**src/rtl/uart_rx_dma_ctrl.sv**
```systemverilog
// uart_rx_dma_ctrl
//
// Drains the UART receive FIFO and writes the received bytes into a circular
// buffer of 32-bit words in system memory. Bytes are packed little-endian:
// the first byte goes into lane 0. Each completed word is written with one
// single-beat request/grant transaction.
//
// Optional feature: define UART_RX_DMA_TIMEOUT_EN to flush a partial word
// once cfg_timeout ticks pass with no new data. A flushed word carries a
// partial byte-strobe mask. Without the macro, only full words are written.
//
// Ports:
//   ACLK, ARESETn         clock; asynchronous active-low reset
//   cfg_en                DMA enable (level); a rising edge restarts wr_ptr at 0
//   cfg_base_addr         buffer base address (bits [1:0] ignored)
//   cfg_len_words         buffer length in words (0 behaves as 1)
//   cfg_timeout           idle timeout in ticks, 0 = off (timeout build only)
//   timeout_tick          one-cycle tick, one UART bit time (timeout build only)
//   rx_ready              RX FIFO non-empty
//   rx_data               RX FIFO read data
//   rx_data_read_valid    RX FIFO read data valid
//   rx_data_reg_rd        RX FIFO pop, one-cycle pulse
//   mem_req/mem_gnt       write request / write accepted
//   mem_addr              write address (base + wr_ptr*4)
//   mem_wdata, mem_wstrb  write data and byte strobes
//   wr_ptr                current word index within the buffer
//   buf_wrap              one-cycle pulse after the write that wraps wr_ptr
module uart_rx_dma_ctrl #(
    parameter int ADDR_WIDTH = 32,
    parameter int LEN_WIDTH  = 16
) (
    input  logic                  ACLK,
    input  logic                  ARESETn,
    input  logic                  cfg_en,
    input  logic [ADDR_WIDTH-1:0] cfg_base_addr,
    input  logic [LEN_WIDTH-1:0]  cfg_len_words,
    input  logic [7:0]            cfg_timeout,
    input  logic                  timeout_tick,
    input  logic                  rx_ready,
    input  logic [7:0]            rx_data,
    input  logic                  rx_data_read_valid,
    output logic                  rx_data_reg_rd,
    output logic                  mem_req,
    input  logic                  mem_gnt,
    output logic [ADDR_WIDTH-1:0] mem_addr,
    output logic [31:0]           mem_wdata,
    output logic [3:0]            mem_wstrb,
    output logic [LEN_WIDTH-1:0]  wr_ptr,
    output logic                  buf_wrap
);

    typedef enum logic [1:0] {IDLE, POP, WAIT_DATA, WRITE} state_t;

    state_t                 state;
    logic [1:0]             byte_cnt;
    logic [31:0]            data_q;
    logic [3:0]             strb_q;
    logic [LEN_WIDTH-1:0]   ptr_q;
    logic                   en_q;
    logic [LEN_WIDTH-1:0]   last_idx;
    logic [ADDR_WIDTH-1:0]  base_aligned;

    // Index of the last word in the buffer. A length of 0 behaves as 1.
    always_comb begin
        last_idx = '0;
        if (cfg_len_words != '0)
            last_idx = cfg_len_words - LEN_WIDTH'(1);
    end

    always_comb begin
        base_aligned = {cfg_base_addr[ADDR_WIDTH-1:2], 2'b00};
        mem_addr     = base_aligned + (ADDR_WIDTH'(ptr_q) << 2);
    end

    assign mem_wdata = data_q;
    assign mem_wstrb = strb_q;
    assign wr_ptr    = ptr_q;

`ifdef UART_RX_DMA_TIMEOUT_EN
    logic [7:0] idle_cnt;
    logic       timeout_hit;

    always_comb
        timeout_hit = (cfg_timeout != 8'd0) && (idle_cnt == cfg_timeout) && (byte_cnt != 2'd0);

    logic unused_base_bits;
    assign unused_base_bits = ^cfg_base_addr[1:0];
`else
    logic unused_inputs;
    assign unused_inputs = ^{cfg_timeout, timeout_tick, cfg_base_addr[1:0]};
`endif

    always_ff @(posedge ACLK or negedge ARESETn) begin
        if (!ARESETn) begin
            state          <= IDLE;
            byte_cnt       <= '0;
            data_q         <= '0;
            strb_q         <= '0;
            ptr_q          <= '0;
            en_q           <= 1'b0;
            rx_data_reg_rd <= 1'b0;
            mem_req        <= 1'b0;
            buf_wrap       <= 1'b0;
`ifdef UART_RX_DMA_TIMEOUT_EN
            idle_cnt       <= '0;
`endif
        end else begin
            rx_data_reg_rd <= 1'b0;
            buf_wrap       <= 1'b0;
            en_q           <= cfg_en;

            case (state)
                IDLE: begin
                    if (cfg_en && rx_ready) begin
                        // A pending pop takes priority over a timeout hit
                        // in the same cycle.
                        state          <= POP;
                        rx_data_reg_rd <= 1'b1;
`ifdef UART_RX_DMA_TIMEOUT_EN
                        idle_cnt       <= '0;
`endif
                    end else if (!cfg_en) begin
                        // Disabled while idle: drop any partial word.
                        byte_cnt <= '0;
                        data_q   <= '0;
                        strb_q   <= '0;
`ifdef UART_RX_DMA_TIMEOUT_EN
                        idle_cnt <= '0;
`endif
                    end
`ifdef UART_RX_DMA_TIMEOUT_EN
                    else if (timeout_hit) begin
                        state   <= WRITE;
                        mem_req <= 1'b1;
                    end else if ((byte_cnt != 2'd0) && timeout_tick) begin
                        idle_cnt <= idle_cnt + 8'd1;
                    end
`endif
                end

                POP: state <= WAIT_DATA;

                WAIT_DATA: begin
                    if (rx_data_read_valid) begin
                        data_q[{byte_cnt, 3'b000} +: 8] <= rx_data;
                        strb_q[byte_cnt]                <= 1'b1;
                        if (byte_cnt == 2'd3) begin
                            state   <= WRITE;
                            mem_req <= 1'b1;
                        end else begin
                            byte_cnt <= byte_cnt + 2'd1;
                            state    <= IDLE;
                        end
                    end
                end

                WRITE: begin
                    if (mem_gnt) begin
                        mem_req  <= 1'b0;
                        byte_cnt <= '0;
                        data_q   <= '0;
                        strb_q   <= '0;
                        state    <= IDLE;
`ifdef UART_RX_DMA_TIMEOUT_EN
                        idle_cnt <= '0;
`endif
                        if (ptr_q == last_idx) begin
                            ptr_q    <= '0;
                            buf_wrap <= 1'b1;
                        end else begin
                            ptr_q <= ptr_q + LEN_WIDTH'(1);
                        end
                    end
                end

                default: state <= IDLE;
            endcase

            // An enable rising edge restarts the buffer. This assignment comes
            // last, so it overrides a pointer advance in the same cycle.
            if (cfg_en && !en_q)
                ptr_q <= '0;
        end
    end

endmodule

```
**config.mk**
```make
export PLATFORM = ihp-sg13g2
export DESIGN_NAME = uart_rx_dma_ctrl
export DESIGN_NICKNAME = d
export VERILOG_FILES = /design/src/rtl/uart_rx_dma_ctrl.sv
export SDC_FILE = /design/constraint.sdc
export NUM_CORES = 1
export LEC_CHECK = 0
export ABC_AREA = 1
export BUFFER_PORTS_ARGS = -buffer_cell sg13g2_buf_2
export CAP_MARGIN = 5
export CORE_MARGIN = 22
export CORE_UTILIZATION = 42
export CTS_CLUSTER_SIZE = 4
export DETAILED_ROUTE_END_ITERATION = 12
export HOLD_SLACK_MARGIN = 0.1
export PLACE_DENSITY = 0.68
export SLEW_MARGIN = 20
export SYNTH_ARGS = -nofsm -noshare
export SYNTH_HDL_FRONTEND = slang
export SYNTH_SLANG_ARGS = --single-unit
```
**constraint.sdc**
```tcl
create_clock -name ACLK -period 5.6 [get_ports ACLK]
set_input_delay 1.12 -clock ACLK [delete_from_list [all_inputs] [get_ports ACLK]]
set_output_delay 1.12 -clock ACLK [all_outputs]
set_load 0.05 [all_outputs]
```
; ---- After elaboration in Yosys (flattened, before gate mapping)
; Index checks and enable logic that the tools add are counted.
[classes]
n_shift = 2
magnitude_cmp = 2
eq_ne = 12
n_mux = 37
bitwise_logic = 1
add_sub_neg = 5
reduce_logical = 15
[ops]
columns = op, count
row1 = two-way mux 32 bit, 4
row2 = one-hot mux 32 bit (3 select lines), 1
row3 = two-way mux 16 bit, 5
row4 = adder 32 x 18 -> 32 bit, 1
row5 = bitwise mux 32 bit, 1
row6 = variable shift 8 x 7 -> 32 bit (first input constant), 1
row7 = indexed part select 8 x 7 -> 32 bit, 1
row8 = adder 16 x 1 -> 16 bit (second input constant), 1
row9 = == test 16 bit, 1
row10 = two-way mux 2 bit, 8
row11 = two-way mux 4 bit, 4
row12 = nonzero test 16 bit, 1
row13 = subtractor 16 x 1 -> 16 bit (second input constant), 1
row14 = != test 2 bit (second input constant), 7
row15 = one-hot mux 4 bit (3 select lines), 1
row16 = two-way mux 1 bit, 9
row17 = one-hot mux 2 bit (4 select lines), 1
row18 = negation 5 -> 7 bit, 1
row19 = == test 2 bit (second input constant), 3
row20 = one-hot mux 2 bit (3 select lines), 1
row21 = AND reduction 6 bit, 1
row22 = nonzero test 2 bit, 3
row23 = AND reduction 5 bit, 1
row24 = bitwise OR 4 bit, 1
row25 = other kinds (13), 15
[totals]
output_inout_bits = 87
ff_bits = 60
word_cells = 83
inputBits = 71

; ---- Longest topological paths before layout
; Gate-level depths: netlist of run 1.
[logic_depth]
depth_word = 7
depth_mapped = 21
ltp_nobuf = 19

; ---- Worst setup path after synthesis of run 1
; No wires, ideal clock.
[synth_path]
kind = input-to-output
from = input port cfg_base_addr[2]
to = output port mem_addr[30]
t_arrival_ns = 2.746
path_slack_ns = 1.734
path_buffers = 1
required_ns = 4.480
path_stages = 18
cell_sequence = nand2_1 > o21ai_1 > nand2_1 > nand3_1 > nand3_1 > nand2_1 > nand3_1 > nand2_1 > nand3_1 > nand2_1 > nand2_1 > nand2_1 > nand2_1 > nand2_1 > nand3_1 > buf_2 > nor3_1 > xor2_1
[synth_between]
elab_chain_len = 1
[synth_lines]
columns = element, line_no
row1 = start: declaration, 35  ; input logic [ADDR_WIDTH-1:0] cfg_base_addr,
row2 = adder 32 x 18 -> 32 bit, 72  ; mem_addr = base_aligned + (ADDR_WIDTH'(ptr_q) << 2);
row3 = end: declaration, 45  ; output logic [ADDR_WIDTH-1:0] mem_addr,
; No other way between the ends.

; ---- Worst setup path after layout of run 1
[layout_path]
from = input port cfg_base_addr[2]
to = output port mem_addr[24]
; Same word-level chain as after synthesis.

==> metrics.txt, run 1 <==
status=finished with violations; failing checks=max-fanout violations; Yosys Warn Count=1; area taken by flip-flops and latches=between 2000 and 3000 um^2; Worst Path Max Fanout=6; TritonRoute pass-1 iters=4; Setup Total Neg Slack=0 ns; Final Wtd Congestion=just under 0.6; buffers added on ports=between 100 and 150; post-CTS sizing=0; most used cell, CP=nand2_1; skew final=just over 0.008 ns; buffers plus inverters on the worst setup path=2; Routed Antenna Nets=0; Switching Fraction=31.42%; clk buf depth=2; HP Class=register to register; crit-path max cell delay=roughly 0.25 ns; number of synthesized register bits=60; final setup violation count=0; drt wl/cell=around 24 um; share of power burned in registers=between 40% and 50%; htree depth=4; fillers=between 900 and 1000; P&R area growth vs syn=24.85%; Power Dens Cells=168.8 nW/um^2; Die Footprint=30040 um^2; cell family with most CP delay=simple AND/OR/NAND/NOR gates; combinational share of power=29.1%; post-route minimum period=approximately 4.3 ns; FP Rows=34; nature of the critical path endpoint=output port; # IOs=roughly 160; Int Power=around 1.0 mW; critical-path cell list=buf_2, nand2_1, o21ai_1, nand2_1, nand3_1, nand3_1, nand2_1, nand3_1, nand2_1, nand3_1, nand2_1, nand2_1, nand2_1, nand2_1, nand2_1, nand3_1, nor3_1, xnor2_1, buf_2; n_diodes=0; post-synthesis sequential area ratio=between 40% and 50%; global-route wire length before repair=between 20 and 30 mm; via count=roughly 3900; antenna violations before repair=0; max-fanout violation count=1; VDD IR max=approximately 5500 uV; Congestion Overflow GR=0; Die H=~170 um; Clk network pwr share=between 20 and 25%; CTS tree=built; RSZ-0062 raised after global routing=false; total wire length=16.84 mm; Yosys cell types=31; most frequent cells in the layout=144 x buf_2, 125 x nand2_1, 78 x inv_1, 60 x dfrbpq_1, 50 x nor2_1; fraction of layout cells with a size suffix above 1=between 20 and 30%; Vias/cell=around 5.5; Worst-Skew Late Latency=approximately 0.33 ns; max-slew violation count=0; Post-synth top flop=dfrbpq_1; core outline area=approximately 17000 um^2; Final Cycle Share=between 70% and 80%; CTS Sinks=60; largest net degree at the start of global routing=17; clock slew at reported path FFs=0.03 ns; Hold Buf Count CTS=0; CTS buffer count=17; Slew @ Worst Pin=~0.45 ns; DR DRC count=0; Net Sw Power=roughly 470 uW; Mapped Avg Cell Area=12.93 um^2; postcts setup bufs=0; Post-Synthesis Cells=approximately 540; CP startpoint kind=primary input; Worst EP required=4.48 ns; Rel. slew slack=82.20%; initial DRC count=between 100 and 150; most common cell after layout, fill and taps aside=buf_2; die span in x=between 150 and 200 um; number of global-route vias before repair=about 3900; CP max stage cell=nand3_1; area of the multi-input gates=approximately 3600 um^2; total of max-cap violations=0; total track usage=~7.5%; post-layout power=between 1 and 1.5 mW; Tap Cells=0; clock tree root buffer cell=buf_4; Arrival @ worst endpoint=approximately 3.2 ns; Initial Util=between 40% and 50%; Fmax=roughly 230 MHz; synthesized area=7024 um^2; Setup CP Type=primary input to output port; final hold vios=0; hpwl dp=around 14 mm; leakage power=about 530 nW; final net count=784
final cells by class:
type / count / area share (%)
Clock buffer: 17 / 4.469
Clock inverter: 4 / 0.2483
Inverter: 76 / 4.800
Multi-Input combinational cell: 395 / 40.49
Sequential cell: 60 / 33.52
Tie cell: 2 / 0.1655
Timing Repair Buffer: 161 / 16.30
kinds of logic after synthesis:
kind of cell | synth area share (%)
XOR/XNOR | 7.027
flip-flops | 41.85
AO/OA/AOI/OAI | 11.42
buffers and inverters | 7.492
AND/OR/NAND/NOR | 32.11
other | 0.1033
flip-flops by register name, summed over array words and instances (netlist names):
signal	flops
state	2
en_q	1
mem_req	1
rx_data_reg_rd	1
mem_wdata	32
buf_wrap	1
byte_cnt	2
wr_ptr	16
mem_wstrb	4
per-layer routing:
layer   wire [um]  vias to the layer above  track usage, %
Metal5          0                        -               0
Metal4        320                        0               0
Metal3       7269                       57           11.56
Metal2       9255                     1733           19.59
Metal1          -                     2113               -
cell usage after synthesis, types with 2 or more instances:
| library cell | number | area [um^2] |
|---|---|---|
| nor3_2 | 2 | 32.66 |
| dfrbpq_1 | 60 | 2939 |
| a21oi_1 | 33 | 299.4 |
| nand3_1 | 20 | 181.4 |
| buf_1 | 8 | 58.06 |
| xnor2_1 | 23 | 333.8 |
| nor2_1 | 50 | 362.9 |
| a22oi_1 | 3 | 32.55 |
| o21ai_1 | 46 | 417.3 |
| nand2b_2 | 3 | 43.55 |
| nand2b_1 | 15 | 136.1 |
| a21o_1 | 3 | 38.10 |
| nand2_2 | 3 | 32.66 |
| inv_1 | 74 | 402.8 |
| and2_1 | 2 | 18.14 |
| nor3_1 | 26 | 235.9 |
| nand4_1 | 5 | 54.43 |
| nor4_1 | 2 | 21.77 |
| nor2_2 | 7 | 76.20 |
| nor2b_1 | 13 | 117.9 |
| nand2_1 | 125 | 907.2 |
| xor2_1 | 11 | 159.7 |
power by group through the flow:
stage / clock [mW] / sequential (mW) / combinational, mW
floorplan: 0 / 0.804 / 0.201
global placement: 0 / 0.718 / 0.426
detailed placement: 0 / 0.720 / 0.434
CTS: 0.342 / 0.715 / 0.434
global route: 0.361 / 0.722 / 0.470
finish: 0.336 / 0.714 / 0.430
metrics by stage:
| stage | hold slack (ns) | utilization, % | instance area, um^2 | setup slack, ns | std cells |
|---|---|---|---|---|---|
| 5_1_grt | 0.3084 | 52.84 | 8769 | 0.9772 | 715 |
| 3_5_place_dp | 0.2823 | 50.35 | 8355 | 1.308 | 694 |
| 6_report | 0.2867 | 52.84 | 8769 | 1.316 | 715 |
| 2_1_floorplan | 0.3203 | - | 7031 | 1.734 | 544 |
| 3_3_place_gp | 0.2762 | 50.35 | 8355 | 1.393 | 694 |
| 4_1_cts | 0.2915 | 52.84 | 8769 | 1.304 | 715 |
path summary, 6_finish.rpt:
kind                       cells after the start  slack, ns             to        startpoint
min reg2reg                                    2       0.29  mem_wdata[31]     mem_wdata[31]
max in group asynchronous                      4       3.85           en_q           ARESETn
min                                            2       0.29  mem_wdata[31]     mem_wdata[31]
max reg2reg                                   16       3.58     wr_ptr[14]          state[0]
max                                           19       1.32   mem_addr[24]  cfg_base_addr[2]
min in group asynchronous                      1       1.02     wr_ptr[14]           ARESETn
worst reg2reg max path: stages (launching register included):
cell	delay [ns]
dfrbpq_1	0.23
nand2_1	0.09
nor2_1	0.10
inv_1	0.07
nand2_1	0.14
inv_1	0.11
nor4_2	0.15
nand2_1	0.10
nor2_1	0.12
nand2_1	0.10
nor2_1	0.12
inv_1	0.08
nor3_2	0.11
nand2_1	0.09
nor2b_1	0.11
xnor2_1	0.11
nor2_1	0.05
Power figures use the tool's default switching activity.
==> run 2, diff against run 1 <==
--- a/config.mk
+++ b/config.mk
@@ -13,7 +13,7 @@
 export CTS_CLUSTER_SIZE = 4
 export DETAILED_ROUTE_END_ITERATION = 12
 export HOLD_SLACK_MARGIN = 0.1
-export PLACE_DENSITY = 0.68
+export PLACE_DENSITY = 0.71
 export SLEW_MARGIN = 20
 export SYNTH_ARGS = -nofsm -noshare
 export SYNTH_HDL_FRONTEND = slang
==> constraint.sdc (replaced) <==
create_clock -name ACLK -period 3.5 [get_ports ACLK]
set_input_delay 0.7 -clock ACLK [delete_from_list [all_inputs] [get_ports ACLK]]
set_output_delay 0.7 -clock ACLK [all_outputs]
set_load 0.05 [all_outputs]
==> metrics.txt, run 2 (synthesis gave the netlist of run 1 again) <==
Place WS=0.006141 ns (was 1.308 ns); nature of the critical path endpoint=output port (unchanged); placed cell areas=8370 um^2 (was 8355 um^2); core outline area=16590 um^2 (unchanged); Slew @ Worst Pin=0.4015 ns (was 0.4462 ns); skew final=0.005328 ns (was 0.008155 ns); max-fanout violation count=1 (unchanged); Arrival @ worst endpoint=2.52 ns (was 3.16 ns); Non-Filler Instances=722 (was 715); clock slew at reported path FFs=0.03 ns (about the same); drt wl/cell=24.04 um (was 23.56 um); P&R area growth vs syn=26.48% (was 24.85%); final setup violation count=0 (unchanged); buffers plus inverters on the worst setup path=4 (was 2); Congestion Overflow GR=0 (unchanged); final setup margin=0.2804 ns (was 1.316 ns); Hold Buf Count CTS=0 (unchanged); n_diodes=0 (unchanged); antenna violations before repair=0 (unchanged); DR DRC count=0 (unchanged); final net count=791 (was 784); critical-path cell list=buf_2, nand2_2, o21ai_1, nand2_1, nand3_1, nand3_1, nand2_2, nand3_1, nand2_2, nand3_1, nand2_2, nand2_1, nand2_1, nand2_2, nand2_1, nand3_1, buf_4, nor2_2, buf_1, xor2_1, buf_4 (was buf_2, nand2_1, o21ai_1, nand2_1, nand3_1, nand3_1, nand2_1, nand3_1, nand2_1, nand3_1, nand2_1, nand2_1, nand2_1, nand2_1, nand2_1, nand3_1, nor3_1, xnor2_1, buf_2); Power Dens Cells=268.2 nW/um^2 (was 168.8 nW/um^2); clk buf depth=2 (unchanged); failing checks=max-fanout violations (unchanged); Placed Cells=696 (was 694); Die H=173.3 um (unchanged); number of global-route vias before repair=3942 (was 3901); Final Cycle Share=91.99%; Worst Path Max Fanout=6 (unchanged); VDD IR max=3667 uV (was 5454 uV); Worst-Skew Late Latency=0.33 ns (about the same); total wire length=17.36 mm (was 16.84 mm); total track usage=7.651% (was 7.547%); max reg flops=32 (unchanged); crit-path max cell delay=0.14 ns (was 0.25 ns); # IOs=158 (unchanged); RSZ-0062 raised after global routing=false (unchanged); Rel. slew slack=83.99% (was 82.20%); Vias/cell=5.569 (was 5.459); most common cell after layout, fill and taps aside=buf_2 (unchanged); smallest hold slack=0.2888 ns (was 0.2867 ns); htree depth=4 (unchanged); global-route wire length before repair=26.25 mm (was 26.00 mm); leakage power=529.8 nW (was 531.6 nW); final hold vios=0 (unchanged); buffers added on ports=144 (unchanged); most frequent cells in the layout=141 x buf_2, 120 x nand2_1, 78 x inv_1, 60 x dfrbpq_1, 50 x nor2_1 (was 144 x buf_2, 125 x nand2_1, 78 x inv_1, 60 x dfrbpq_1, 50 x nor2_1); CTS buffer count=17 (unchanged); final instance area=8883 um^2 (was 8769 um^2); Die Footprint=30040 um^2 (unchanged); post-route minimum period=between 3 and 4 ns; Final Wtd Congestion=0.5745 (was 0.5791); status=finished with violations (unchanged); HP Class=register to register (unchanged); fraction of layout cells with a size suffix above 1=25.90% (was 25.03%); via count=4021 (was 3903); TritonRoute pass-1 iters=4 (unchanged); clock tree root buffer cell=buf_4 (unchanged); CTS tree=built (unchanged); Initial Util=42.32% (unchanged); CTS Sinks=60 (unchanged); hpwl dp=14.57 mm (was 14.20 mm); largest net degree at the start of global routing=17 (unchanged); Worst EP required=2.80 ns (was 4.48 ns); cell family with most CP delay=simple AND/OR/NAND/NOR gates (unchanged); Setup Total Neg Slack=0 ns (unchanged); Setup CP Type=primary input to output port (unchanged); CP max stage cell=o21ai_1 (was nand3_1); initial DRC count=210 (was 142); FP Rows=34 (unchanged); max-slew violation count=0 (unchanged); CP startpoint kind=primary input (unchanged); die span in x=173.3 um (unchanged); Routed Antenna Nets=0 (unchanged); Tap Cells=0 (unchanged); total of max-cap violations=0 (unchanged); Fmax=about 310 MHz
## run 2: cell types whose count changed in the layout (fill, tap and decap cells not counted), sizes merged
cell,delta
buf,+7
## run 2: through the flow
step	util, %	power, mW
after global routing	53.53	2.488
after CTS	52.93	2.390
final	53.53	2.382
after detailed placement	50.44	1.850
after global placement	50.44	1.828
after floorplan	-	1.607
## run 2: repair_timing
action                     in CTS  in global routing
setup endpoints to repair       0                 12
resized for setup               0                 11
setup buffers                   0                  5
## run 2: tightest hold or removal path, cell delays in order, from the launching register on
cell      delay [ns]
dfrbpq_1        0.17
inv_1           0.03
a21oi_1         0.05
## run 2: final cells by class
| cell class | instances | area [um^2] |
|---|---|---|
| Clock buffer | 17 | 391.9 |
| Clock inverter | 4 | 21.77 |
| Fill cell | 976 | 7711 |
| Inverter | 76 | 420.9 |
| Multi-Input combinational cell | 395 | 3582 |
| Sequential cell | 60 | 2939 |
| Tie cell | 2 | 14.52 |
| Timing Repair Buffer | 168 | 1513 |
## run 2: worst paths after layout
path                                       start            to  slack [ns]  cells after the start
worst max-delay path            cfg_base_addr[2]  mem_addr[25]        0.28                     21
worst min-delay path                mem_wstrb[3]  mem_wstrb[3]        0.29                      2
worst max register to register          state[0]    wr_ptr[14]        1.50                     16
worst min register to register      mem_wstrb[3]  mem_wstrb[3]        0.29                      2
max in group asynchronous                ARESETn     wr_ptr[4]        2.14                      4
min in group asynchronous                ARESETn  mem_wdata[0]        0.62                      1
## run 2: power breakdown
part	internal, mW	total (mW)	switching, mW
clock network	0.347	0.539	0.192
registers	1.09	1.14	0.0533
logic	0.190	0.700	0.510
## run 2: layer usage
layer	wire length [um]	global-route usage [%]	vias up
Metal5	0	0	-
Metal4	522	0	0
Metal3	7340	11.62	91
Metal2	9497	20.00	1807
Metal1	-	-	2123
